--- src/rtl/parking_occupancy_ctrl_pkg.sv ---
// Shared constants for the parking occupancy controller: display codes
// understood by the downstream segment decoder, digit-select patterns and
// the default lot capacity.
package parking_pkg;

   localparam logic [3:0] CODE_L       = 4'hA;
   localparam logic [3:0] CODE_O       = 4'hB;
   localparam logic [3:0] CODE_BLANK   = 4'hF;

   localparam logic [1:0] DIGSEL_UNITS = 2'b10;
   localparam logic [1:0] DIGSEL_TENS  = 2'b01;

   localparam int DEFAULT_CAPACITY     = 8;

endpackage : parking_pkg

--- src/rtl/sensor_debouncer.sv ---
// Sensor input conditioning: two-flop synchroniser, stability-counter
// debouncer and a one-cycle rising-edge pulse on the debounced level.
module sensor_debouncer #(
   parameter int DEBOUNCE_CYCLES = 50000
) (
   input  logic clk,
   input  logic reset,
   input  logic raw,
   output logic level,
   output logic rise_pulse
);

   localparam int CNT_W = (DEBOUNCE_CYCLES > 1) ? $clog2(DEBOUNCE_CYCLES) : 1;
   localparam logic [CNT_W-1:0] CNT_MAX = CNT_W'(DEBOUNCE_CYCLES - 1);

   logic             r_sync1;
   logic             r_sync2;
   logic             r_level;
   logic             r_level_d;
   logic [CNT_W-1:0] r_cnt;

   // Synchronise the raw input, then accept a new level only after it has
   // differed from the current debounced level for DEBOUNCE_CYCLES cycles.
   always_ff @(posedge clk) begin
      if (reset) begin
         r_sync1   <= 1'b0;
         r_sync2   <= 1'b0;
         r_level   <= 1'b0;
         r_level_d <= 1'b0;
         r_cnt     <= '0;
      end else begin
         r_sync1   <= raw;
         r_sync2   <= r_sync1;
         r_level_d <= r_level;
         if (r_sync2 == r_level) begin
            r_cnt <= '0;
         end else if (r_cnt == CNT_MAX) begin
            r_level <= r_sync2;
            r_cnt   <= '0;
         end else begin
            r_cnt <= r_cnt + 1'b1;
         end
      end
   end

   assign level      = r_level;
   // High only in the cycle right after the debounced level rises.
   assign rise_pulse = r_level & ~r_level_d;

endmodule : sensor_debouncer

--- src/rtl/parking_occupancy_ctrl.sv ---
// Parking lot occupancy counter with a two-digit multiplexed display.
// Digit 0 shows the count (digit 1 blank); a full lot shows "LO".
module parking_occupancy_ctrl
   import parking_pkg::*;
#(
   parameter int CAPACITY        = DEFAULT_CAPACITY,
   parameter int DEBOUNCE_CYCLES = 50000,
   parameter int SCAN_DIV        = 50000
) (
   input  logic       clk,
   input  logic       reset,
   input  logic       entry_sensor,
   input  logic       exit_sensor,
   output logic [3:0] digit_code,
   output logic [1:0] digit_sel,
   output logic [3:0] count,
   output logic       full,
   output logic       empty,
   output logic       entry_rejected
);

   localparam logic [3:0] CAP = 4'(CAPACITY);
   localparam int SCAN_W = (SCAN_DIV > 1) ? $clog2(SCAN_DIV) : 1;
   localparam logic [SCAN_W-1:0] SCAN_MAX = SCAN_W'(SCAN_DIV - 1);

   logic              w_entry_rise;
   logic              w_exit_rise;
   logic              w_entry_level;
   logic              w_exit_level;
   logic [1:0]        w_unused_levels;

   logic [3:0]        r_count;
   logic              r_full;
   logic              r_empty;
   logic [3:0]        w_count_nxt;
   logic              w_reject;

   logic [SCAN_W-1:0] r_scan;
   logic [1:0]        r_digsel;
   logic [3:0]        r_code;
   logic              w_scan_wrap;
   logic [1:0]        w_digsel_nxt;
   logic [3:0]        w_code_nxt;

   sensor_debouncer #(.DEBOUNCE_CYCLES(DEBOUNCE_CYCLES)) u_entry (
      .clk        (clk),
      .reset      (reset),
      .raw        (entry_sensor),
      .level      (w_entry_level),
      .rise_pulse (w_entry_rise)
   );

   sensor_debouncer #(.DEBOUNCE_CYCLES(DEBOUNCE_CYCLES)) u_exit (
      .clk        (clk),
      .reset      (reset),
      .raw        (exit_sensor),
      .level      (w_exit_level),
      .rise_pulse (w_exit_rise)
   );

   // Debounced levels are not needed here; only the rise events count.
   assign w_unused_levels = {w_entry_level, w_exit_level};

   // Next occupancy from the event pair; simultaneous events cancel out.
   always_comb begin
      w_count_nxt = r_count;
      w_reject    = 1'b0;
      if (w_entry_rise && !w_exit_rise) begin
         if (r_count == CAP) w_reject    = 1'b1;
         else                w_count_nxt = r_count + 4'd1;
      end else if (!w_entry_rise && w_exit_rise) begin
         if (r_count != 4'd0) w_count_nxt = r_count - 4'd1;
      end
   end

   // Occupancy register with full/empty flags kept in step with it.
   always_ff @(posedge clk) begin
      if (reset) begin
         r_count <= 4'd0;
         r_full  <= 1'b0;
         r_empty <= 1'b1;
      end else begin
         r_count <= w_count_nxt;
         r_full  <= (w_count_nxt == CAP);
         r_empty <= (w_count_nxt == 4'd0);
      end
   end

   // Next digit select and the code it should display, from current count.
   always_comb begin
      w_scan_wrap  = (r_scan == SCAN_MAX);
      w_digsel_nxt = w_scan_wrap ? ~r_digsel : r_digsel;
      w_code_nxt   = r_count;
      if (w_digsel_nxt == DIGSEL_TENS) w_code_nxt = r_full ? CODE_L : CODE_BLANK;
      else                             w_code_nxt = r_full ? CODE_O : r_count;
   end

   // Scan counter, digit select and digit code advance together.
   always_ff @(posedge clk) begin
      if (reset) begin
         r_scan   <= '0;
         r_digsel <= DIGSEL_UNITS;
         r_code   <= 4'h0;
      end else begin
         r_scan   <= w_scan_wrap ? '0 : r_scan + 1'b1;
         r_digsel <= w_digsel_nxt;
         r_code   <= w_code_nxt;
      end
   end

   assign count          = r_count;
   assign full           = r_full;
   assign empty          = r_empty;
   assign entry_rejected = w_reject;
   assign digit_sel      = r_digsel;
   assign digit_code     = r_code;

endmodule : parking_occupancy_ctrl
--- config.mk ---
export PLATFORM = ihp-sg13g2
export DESIGN_NAME = parking_occupancy_ctrl
export DESIGN_NICKNAME = d
export VERILOG_FILES = /design/src/rtl/parking_occupancy_ctrl_pkg.sv /design/src/rtl/sensor_debouncer.sv /design/src/rtl/parking_occupancy_ctrl.sv
export SDC_FILE = /design/constraint.sdc
export NUM_CORES = 1
export LEC_CHECK = 0
export BUFFER_PORTS_ARGS = -buffer_cell sg13g2_buf_2
export CAP_MARGIN = 20
export CORE_AREA = 20 20 161 94
export DETAILED_ROUTE_END_ITERATION = 10
export DIE_AREA = 0 0 181 114
export PLACE_DENSITY = 0.81
export SYNTH_ARGS = -nofsm -noshare
export SYNTH_HDL_FRONTEND = slang
export SYNTH_SLANG_ARGS = --single-unit
--- constraint.sdc ---
create_clock -name clk -period 1.6 [get_ports clk]
set_input_delay 0 -clock clk [delete_from_list [all_inputs] [get_ports clk]]
set_output_delay 0 -clock clk [all_outputs]
set_load 0.1 [all_outputs]
==> results.json, run 1 <==
{
  "tightestPinTransition_ps": 366.8,
  "ant_nets": 0,
  "drt_pre_antenna_iters": 6,
  "worst_path_required_ps": 1770,
  "critical_path.slowest_cell": "sg13g2_nand4_1",
  "power.ir.vdd_worst_mv": 6.530,
  "number_of_global_route_vias_before_repair": 2516,
  "seq_area_um2": 3331,
  "setup.worst_path.start_class": "flip-flop",
  "cell_count_after_synthesis": 327,
  "fmaxAchievable_ghz": 0.6918,
  "place.gp.congestion": 0.4818,
  "worst-path-max-fanout": 6,
  "path_clk_slew_ps": 30,
  "critPathMaxStageDelay_ps": 250,
  "slew_viol_final": 0,
  "initial_standard_cell_utilization_of_the_core": 0.6140,
  "ys_seq_elements": 68,
  "antenna_found_initial": 0,
  "taps": 0,
  "run_status": "complete, but fails checks",
  "clock_tree_from_tritoncts": "done",
  "final_critical_path_time_including_i_o_delays_and_setup_ps": 1445,
  "critPathCaptureType": "flip-flop",
  "cts_sinks": 68,
  "area_growth_pct": 25.45,
  "multiInputGateArea_um2": 2413,
  "design.die.area_um2": 20630,
  "worst_slack_setup_final_ps": 154.6,
  "die_y_um": 114,
  "synth_top_flop_cell": "sg13g2_dfrbpq_1",
  "dp_hpwl_mm": 6.303,
  "whs_ps": 11.18,
  "wl_mm": 9.058,
  "synth_top_cell_area_share": 0.5670,
  "num-fill-cells": 376,
  "synthesis.yosys.warnings": 1,
  "num_antenna_cells": 0,
  "list_of_cells_traversed_by_the_critical_path": "nand4_1 > nor4_1 > nand3_1 > nand2b_1 > buf_1 > nor2_1",
  "floorplan.die.width_um": 181,
  "via_count": 2388,
  "fin_util": 0.7702,
  "total_leakage_power_nw": 189.3,
  "post_cts_resize_count": 0,
  "finalSetupViolations": 0,
  "finalClockSkew_ps": 4.479,
  "holdCritPathClass": "input port to flip-flop",
  "failed_checks": "fanout limit",
  "synth.area.top_cells": "sg13g2_dfrbpq_1, sg13g2_nor2_1, sg13g2_xor2_1",
  "dp_slack_ps": 214.2,
  "timing.setup.tns_ps": 0,
  "grt_max_degree": 17,
  "critical_path_arrival_ps": 1610,
  "floorplan.rows": 18,
  "core-area_um2": 9569,
  "worst_rel_slew_slack": 0.8537,
  "powerDensity_nw_per_um2": 607.9,
  "cts_max_path_buffers": 2,
  "synthMostInstantiatedCell": "sg13g2_dfrbpq_1",
  "crit_family": "simple AND/OR/NAND/NOR gates",
  "ys_seq_area_frac": 0.5670,
  "netlist_area_um2": 5875,
  "netlist_top_cells_count": "sg13g2_dfrbpq_1, sg13g2_nor2_1, sg13g2_nand2_1",
  "ys_types": 30,
  "h_tree_lvl_count": 4,
  "timing_hold_violations_final": 0,
  "reg2reg_setup_slack_ps": 150,
  "globalRoute.totalOverflow": 0,
  "port_buffers": 16,
  "io_pins": 17,
  "power.total_mw": 4.481,
  "wl_per_cell_um": 20.45,
  "max_cap_violations": 0,
  "cts_made_buffers": 17,
  "nets": 437,
  "dominant_cell_type_by_area_after_synthesis": "sg13g2_dfrbpq_1",
  "grt.total_usage": 0.06526,
  "worstPathBufferInverterCount": 1,
  "drc": 0,
  "syn_area_per_cell_um2": 17.97,
  "clk-insertion-delay-late_ps": 290,
  "root_buffer": "sg13g2_buf_8",
  "crit_type": "flip-flop to flip-flop",
  "violation_count_after_the_first_detailed_routing_iteration": 188,
  "route.detailed.vias_per_inst": 5.391,
  "min_period_over_period": 0.9034,
  "number_of_max_fanout_violations_in_the_final_report": 1,
  "drive_above_1_share": 0.07901,
  "grt_setup_unrepaired": "false",
  "grt_first_pass_wirelength_mm": 15.27
}
through the flow:
stage | cells | area [um^2]
finish | 443 | 7370
global route | 443 | 7370
CTS | 443 | 7370
detailed placement | 412 | 6523
global placement | 412 | 6523
floorplan | 394 | 6372
layout by cell type, fill, tap and decap left out, types with 2 or more instances in the layout:
master	instances
sg13g2_buf_1	11
sg13g2_nor4_1	7
sg13g2_o21ai_1	5
sg13g2_and3_1	2
sg13g2_buf_2	16
sg13g2_mux2_1	3
sg13g2_and4_1	3
sg13g2_nand4_1	14
sg13g2_nand2_1	28
sg13g2_a22oi_1	2
sg13g2_nor2_1	62
sg13g2_nor3_1	7
sg13g2_and2_1	5
sg13g2_xnor2_1	22
sg13g2_or3_1	4
sg13g2_a21oi_1	7
sg13g2_nor4_2	2
sg13g2_inv_1	23
sg13g2_nand3_1	12
sg13g2_xor2_1	27
sg13g2_tiehi	68
sg13g2_dlygate4sd3_1	2
sg13g2_or2_1	7
sg13g2_dfrbpq_1	68
sg13g2_nand2b_1	6
sg13g2_buf_16	16
sg13g2_nor2b_1	9
flip-flops by register name (all words and copies together) (netlist names):
name               flops
empty                  1
u_exit.r_sync1         1
u_entry.r_level_d      1
u_entry.r_cnt         16
u_exit.r_sync2         1
u_exit.level           1
u_entry.r_sync2        1
u_exit.r_level_d       1
digit_sel              2
digit_code             4
u_exit.r_cnt          16
u_entry.r_sync1        1
r_scan                16
count                  4
u_entry.level          1
full                   1
logic make-up (layout without fill, tap and decap cells):
logic type	count (synthesis)	after routing	synth area share
other	1	68	0.001235
xor gates and xnor gates	49	49	0.1211
AOI/OAI and AO/OA	16	16	0.02686
DFF	68	68	0.5670
and+or+nand+nor	170	170	0.2517
buffers and inverters	20	69	0.02285
muxes	3	3	0.009265
what timing repair did:
| action | 4_1_cts | 5_1_grt |
|---|---|---|
| endpoints found under the hold margin | 2 | 0 |
| setup buffers | 0 | 0 |
| hold buffers | 2 | 0 |
routing by layer:
| metal | global-route usage | vias to the layer above | wire length, um |
|---|---|---|---|
| Metal3 | 0.08372 | 53 | 3253 |
| Metal4 | 0.001151 | 0 | 231 |
| Metal2 | 0.1931 | 1041 | 5573 |
| Metal5 | 0 | - | 0 |
| Metal1 | - | 1294 | - |
final timing paths:
check	cells after the start	end	start
max	6	u_entry.r_cnt[11]$_SDFF_PP0_	u_entry.r_cnt[0]$_SDFF_PP0_
min	3	digit_sel[1]$_SDFF_PP1_	reset
max reg2reg	6	u_entry.r_cnt[11]$_SDFF_PP0_	u_entry.r_cnt[0]$_SDFF_PP0_
min reg2reg	1	u_entry.r_sync2$_SDFF_PP0_	u_entry.r_sync1$_SDFF_PP0_
where the power goes:
part           internal (mW)  switching, mW
sequential              2.31        0.00656
clock                   1.52          0.598
combinational         0.0142         0.0383
total                   3.84          0.643
cell type report:
class,count,share of cell area
Timing Repair Buffer,29,0.03496
Multi-Input combinational cell,238,0.3274
Tie cell,68,0.06696
Inverter,11,0.008124
Clock buffer,17,0.1017
Clock inverter,12,0.008863
Sequential cell,68,0.4520
worst min-delay path, delay by kind of cell:
kind                   cells  cell delay (ps)
AND/OR/NAND/NOR            1               60
buffers and inverters      2              170
No activity file was read; power rests on OpenSTA's default activity.
==> inputs of run 2 (changes only) <==
--- a/config.mk
+++ b/config.mk
@@ -7,10 +7,10 @@
 export LEC_CHECK = 0
 export BUFFER_PORTS_ARGS = -buffer_cell sg13g2_buf_2
 export CAP_MARGIN = 20
-export CORE_AREA = 20 20 161 94
+export CORE_AREA = 20 20 205 116
 export DETAILED_ROUTE_END_ITERATION = 10
-export DIE_AREA = 0 0 181 114
-export PLACE_DENSITY = 0.81
+export DIE_AREA = 0 0 225 136
+export SLEW_MARGIN = 20
 export SYNTH_ARGS = -nofsm -noshare
 export SYNTH_HDL_FRONTEND = slang
 export SYNTH_SLANG_ARGS = --single-unit
==> constraint.sdc (replaced) <==
create_clock -name clk -period 1.6 [get_ports clk]
set_input_delay 0.32 -clock clk [delete_from_list [all_inputs] [get_ports clk]]
set_output_delay 0.32 -clock clk [all_outputs]
set_load 0.1 [all_outputs]
==> run 2 against run 1 <==
Net effect:
- the run still ends with fanout limit unresolved
- first-iteration DRC count down 43%
- clock skew is 1.1 ps lower
- flip-flop and latch count stayed put
- highest routed layer unchanged
- utilization decreased by 33 points
- register-to-register slack better by 60 ps
- worst hold slack better by 180 ps
- via count down 7.2%
- global-route usage decreased by 2.7 points
- combinational power is 11% lower
- non-clock buffer count down 1
- critical path type is now flip-flop to primary output
- clock-buffer cell count up 3
==> results.json, run 2 (synthesis gave the netlist of run 1 again) <==
{
  "number_of_max_fanout_violations_in_the_final_report": 1,
  "reg2reg_setup_slack_ps": 210,
  "sum_of_routed_wire_segments_on_metal2_mm": 4.749,
  "regToRegStartpoint": "r_scan[0]$_SDFF_PP0_",
  "slew_viol_final": 0,
  "largest_registers": "r_scan x16, u_entry.r_cnt x16, u_exit.r_cnt x16",
  "timing_hold_violations_final": 0,
  "worst-path-max-fanout": 7,
  "post_layout_nonfiller_instances": 445,
  "area_growth_pct": 25.88,
  "nets": 436,
  "wl_per_cell_um": 17.80,
  "hp-start": "exit_sensor",
  "grt_max_degree": 17,
  "route.detailed.vias_per_inst": 4.982,
  "root_buffer": "sg13g2_buf_8",
  "wl_mm": 7.919,
  "place.gp.congestion": 0.4609,
  "place.detailed.instances": 413,
  "power.combinational.fraction": 0.010,
  "grt_first_pass_wirelength_mm": 13.33,
  "finalClockSkew_ps": 3.396,
  "hold-path-endpoint": "u_exit.r_sync1$_SDFF_PP0_",
  "failed_checks": "fanout limit",
  "ant_nets": 0,
  "min_path_cells": 2,
  "tightestPinTransition_ps": 271.7,
  "crit_type": "flip-flop to primary output",
  "power_frac_seq": 0.512,
  "dp_slack_ps": 161.8,
  "run_status": "complete, but fails checks",
  "path_clk_slew_ps": 30,
  "rr_worst_depth": 6,
  "max_cap_violations": 0,
  "num_antenna_cells": 0,
  "reg2reg_to": "r_scan[2]$_SDFF_PP0_",
  "dp_hpwl_mm": 5.589,
  "grt_setup_unrepaired": "false",
  "hold_buffers": 0,
  "antenna_found_initial": 0,
  "worst_rel_slew_slack": 0.8916,
  "drt_pre_antenna_iters": 4,
  "layout_common_cells": "sg13g2_tiehi, sg13g2_dfrbpq_1, sg13g2_nor2_1",
  "cts_sinks": 68,
  "timing.setup.tns_ps": 0,
  "worst_path_required_ps": 1280,
  "violation_count_after_the_first_detailed_routing_iteration": 108,
  "drc": 0,
  "worst_slack_setup_final_ps": 102.7,
  "core-area_um2": 16770,
  "psw_mw": 0.6613,
  "die_y_um": 136,
  "clk-insertion-delay-late_ps": 290,
  "holdCritPathClass": "input port to flip-flop",
  "power.ir.vdd_worst_mv": 6.600,
  "final_critical_path_time_including_i_o_delays_and_setup_ps": 1497,
  "floorplan.rows": 24,
  "cts_max_path_buffers": 2,
  "cts_made_buffers": 17,
  "clock_tree_from_tritoncts": "done",
  "detailed_place.area_um2": 6539,
  "setup.worst_path.start_class": "flip-flop",
  "fmaxAchievable_ghz": 0.6679,
  "metal3_wirelength_mm": 3.153,
  "finalSetupViolations": 0,
  "drive_above_1_share": 0.09438,
  "initial_standard_cell_utilization_of_the_core": 0.3504,
  "powerDensity_nw_per_um2": 611.0,
  "min_period_over_period": 0.9358,
  "number_of_global_route_vias_before_repair": 2345,
  "critical_path_arrival_ps": 1180,
  "grt.total_usage": 0.03813,
  "globalRoute.totalOverflow": 0,
  "cell_internal_pwr_mw": 3.857,
  "total_leakage_power_nw": 623.3,
  "metal4_length_um": 15,
  "final_instance_area_um2": 7395,
  "num-fill-cells": 1000,
  "h_tree_lvl_count": 4,
  "io_pins": 17,
  "switching_share": 0.1463,
  "critPathCaptureType": "primary output",
  "mostFrequentLayoutCell": "sg13g2_tiehi",
  "port_buffers": 16,
  "taps": 0,
  "clock_power_share": 0.477,
  "design.die.area_um2": 30600,
  "via_count": 2217,
  "floorplan.die.width_um": 225
}
run 2: cell count changes in the layout (fill, tap and decap cells not counted), moves of 2 or more:
cell                  change
sg13g2_dfrbpq_1           -4
sg13g2_dfrbpq_2           +4
sg13g2_buf_1              +3
sg13g2_dlygate4sd3_1      -2
run 2: how the worst max path moves through the flow:
stage          slack (ps)  cells after the start                       start                     to
3_5_place_dp          160                      6        r_scan[0]$_SDFF_PP0_  r_scan[15]$_SDFF_PP0_
2_1_floorplan          70                      3  u_entry.level$_SDFFE_PP0P_         entry_rejected
5_1_grt                 4                      4  u_entry.level$_SDFFE_PP0P_         entry_rejected
6_report              100                      4  u_entry.level$_SDFFE_PP0P_         entry_rejected
4_1_cts                60                      4  u_entry.level$_SDFFE_PP0P_         entry_rejected
3_3_place_gp          220                      6        r_scan[0]$_SDFF_PP0_  r_scan[15]$_SDFF_PP0_
run 2: layout make-up:
type,count,area [um^2],area share
tie cells,68,493.5,0.06673
clock buffers,20,771.1,0.1043
clock inverters,12,65.32,0.008832
flip-flops and latches,68,3339,0.4514
multi-input cells,238,2428,0.3283
inverters,11,59.88,0.008096
repair buffers,28,239.5,0.03238
run 2: critical path: stages (launching register included):
cell	delay, ps
sg13g2_dfrbpq_1	210
sg13g2_nor2b_2	200
sg13g2_nand2_1	150
sg13g2_nor4_2	120
sg13g2_buf_4	200
run 2: what timing repair did:
item                                    in CTS  in global routing
setup buffers                                0                  0
hold endpoints to repair                     0                  0
resized for setup                            1                  2
endpoints found under the setup margin       1                  3
run 2: per-stage QoR:
stage / utilization / hold WS, ps / power [mW]
after floorplan: - / 246.4 / 2.370
after global placement: 0.3900 / 249.4 / 2.379
after detailed placement: 0.3900 / 254.9 / 2.380
after CTS: 0.4402 / 181.9 / 4.554
after global routing: 0.4411 / 181.5 / 4.636
final: 0.4411 / 192.6 / 4.519
run 2: power by group through the flow:
stage          clock, mW  combinational [mW]  sequential [mW]
2_1_floorplan          0              0.0365             2.33
3_3_place_gp           0              0.0450             2.33
3_5_place_dp           0              0.0447             2.33
4_1_cts             2.19              0.0451             2.31
5_1_grt             2.27              0.0559             2.31
6_report            2.16              0.0467             2.32
run 2: per-layer routing:
metal   up-vias  track usage  part of all wire
Metal1     1298            -                 -
Metal2      915       0.1018              0.60
Metal3        4      0.05699              0.40
Metal4        0            0            0.0019
Metal5        -            0                 0
==> inputs of run 3 (changes only) <==
--- a/config.mk
+++ b/config.mk
@@ -10,6 +10,7 @@
 export CORE_AREA = 20 20 205 116
 export DETAILED_ROUTE_END_ITERATION = 10
 export DIE_AREA = 0 0 225 136
+export RECOVER_POWER = 25
 export SLEW_MARGIN = 20
 export SYNTH_ARGS = -nofsm -noshare
 export SYNTH_HDL_FRONTEND = slang
==> run 3 against run 2 <==
Net effect:
- the flow still finishes with violations (fanout limit)
- setup slack barely moved
- utilization fell by 0.054 points
- critical endpoint unchanged
- sequential share of layout area rose by 0.055 points
- clock-buffer cell count did not move
- critical path depth did not move
- sequential power barely moved
- die area did not move
==> results.json, run 3 (synthesis gave the netlist of run 1 again) <==
{
  "largest_registers": "r_scan x16, u_entry.r_cnt x16, u_exit.r_cnt x16",
  "min_period_over_period": 0.9359,
  "wl_per_cell_um": 17.78,
  "area_growth_pct": 25.73,
  "wl_mm": 7.914,
  "timing.setup.tns_ps": 0,
  "critPathCaptureType": "primary output",
  "tightestPinTransition_ps": 430.0,
  "dr.max_layer_used": "Metal4",
  "globalRoute.totalOverflow": 0,
  "critical_path.slowest_cell": "sg13g2_dfrbpq_1",
  "path_clk_slew_ps": 30,
  "io_pins": 17,
  "multiInputGateArea_um2": 2428,
  "grt_first_pass_wirelength_mm": 13.33,
  "cts_max_path_buffers": 2,
  "sum_of_routed_wire_segments_on_metal2_mm": 4.730,
  "number_of_max_fanout_violations_in_the_final_report": 1,
  "failed_checks": "fanout limit",
  "list_of_cells_traversed_by_the_critical_path": "nor2b_2 > nand2_1 > nor4_2 > buf_4",
  "max_cap_violations": 0,
  "core-area_um2": 16770,
  "finalSetupViolations": 0,
  "powerDensity_nw_per_um2": 611.7,
  "layout_common_cells": "sg13g2_tiehi, sg13g2_dfrbpq_1, sg13g2_nor2_1",
  "ant_nets": 0,
  "post_layout_nonfiller_instances": 445,
  "place.detailed.instances": 413,
  "timing_hold_violations_final": 0,
  "place.gp.congestion": 0.4609,
  "rr_worst_depth": 6,
  "finalClockSkew_ps": 3.396,
  "min_path_cells": 2,
  "grt.total_usage": 0.03813,
  "worst_path_required_ps": 1280,
  "critPathMaxStageDelay_ps": 210,
  "run_status": "complete, but fails checks",
  "fmaxAchievable_ghz": 0.6678,
  "setup.worst_path.start_class": "flip-flop",
  "seq_area_um2": 3339,
  "slew_viol_final": 0,
  "num-fill-cells": 999,
  "num_antenna_cells": 0,
  "final_critical_path_time_including_i_o_delays_and_setup_ps": 1497,
  "number_of_global_route_vias_before_repair": 2345,
  "cts_made_buffers": 17,
  "initial_standard_cell_utilization_of_the_core": 0.3504,
  "metal3_wirelength_mm": 3.156,
  "root_buffer": "sg13g2_buf_8",
  "taps": 0,
  "via_count": 2222,
  "antenna_found_initial": 0,
  "grt_setup_unrepaired": "false",
  "grt_max_degree": 17,
  "route.detailed.vias_per_inst": 4.993,
  "metal4_length_um": 27,
  "cts.repair_timing.setup_buffer_count": 0,
  "crit_type": "flip-flop to primary output",
  "floorplan.die.width_um": 225,
  "nets": 436,
  "h_tree_lvl_count": 4,
  "worst_rel_slew_slack": 0.8285,
  "mostFrequentLayoutCell": "sg13g2_tiehi",
  "design.die.area_um2": 30600,
  "floorplan.rows": 24,
  "critical_path_arrival_ps": 1180,
  "die_y_um": 136,
  "dp_hpwl_mm": 5.589,
  "holdCritPathClass": "input port to flip-flop",
  "drive_above_1_share": 0.08315,
  "clk-insertion-delay-late_ps": 290,
  "clock_tree_from_tritoncts": "done",
  "total_leakage_power_nw": 623.3,
  "cts_sinks": 68,
  "port_buffers": 16,
  "violation_count_after_the_first_detailed_routing_iteration": 103,
  "power.ir.vdd_worst_mv": 6.603,
  "drt_pre_antenna_iters": 4,
  "drc": 0,
  "worst-path-max-fanout": 7
}
-- run 3: cell types whose count changed in the layout (fill, tap and decap cells not counted) --
cell / delta
sg13g2_buf_2: -5
sg13g2_buf_1: +5
-- run 3: power breakdown --
part	internal (mW)	switching, mW
Combinational	0.0118	0.0346
Sequential	2.31	0.00656
Clock	1.54	0.619
Total	3.86	0.661
-- run 3: metal layers --
layer   vias up  GRT usage
Metal1     1300          -
Metal2      916     0.1018
Metal3        6    0.05699
Metal4        0          0
Metal5        -          0
-- run 3: critical path: cells and delay by family (launching register included) --
family        cells  cell delay, ps
simple gates      3             470
flops             1             210
buf+inv           1             200
-- run 3: per-stage QoR --
stage / hold WS [ps] / worst slack (ps) / instance area, um^2 / util / power [mW]
after detailed placement: 254.9 / 161.8 / 6539 / 0.3900 / 2.380
after global routing: 181.5 / 4.035 / 7386 / 0.4406 / 4.636
after floorplan: 246.4 / 66.40 / 6379 / - / 2.370
after CTS: 181.9 / 62.32 / 7379 / 0.4402 / 4.554
after global placement: 249.4 / 221.8 / 6539 / 0.3900 / 2.379
final: 192.7 / 102.5 / 7386 / 0.4406 / 4.518
-- run 3: cell type report --
type / count / share of cell area
flip-flops and latches: 68 / 0.4520
multi-input cells: 238 / 0.3287
clock buffers: 20 / 0.1044
tie cells: 68 / 0.06681
repair buffers: 28 / 0.03120
clock inverters: 12 / 0.008843
inverters: 11 / 0.008106
-- run 3: what timing repair did --
action                                  CTS  global route
endpoints found under the setup margin    1             3
hold buffers                              0             0
gates resized for setup                   1             2
-- run 3: worst paths after layout --
path	startpoint	endpoint	slack (ps)
worst max-delay path	u_entry.level$_SDFFE_PP0P_	entry_rejected	100
worst min-delay path	exit_sensor	u_exit.r_sync1$_SDFF_PP0_	190
worst max register to register	r_scan[0]$_SDFF_PP0_	r_scan[2]$_SDFF_PP0_	210
worst min register to register	u_exit.r_sync1$_SDFF_PP0_	u_exit.r_sync2$_SDFF_PP0_	260
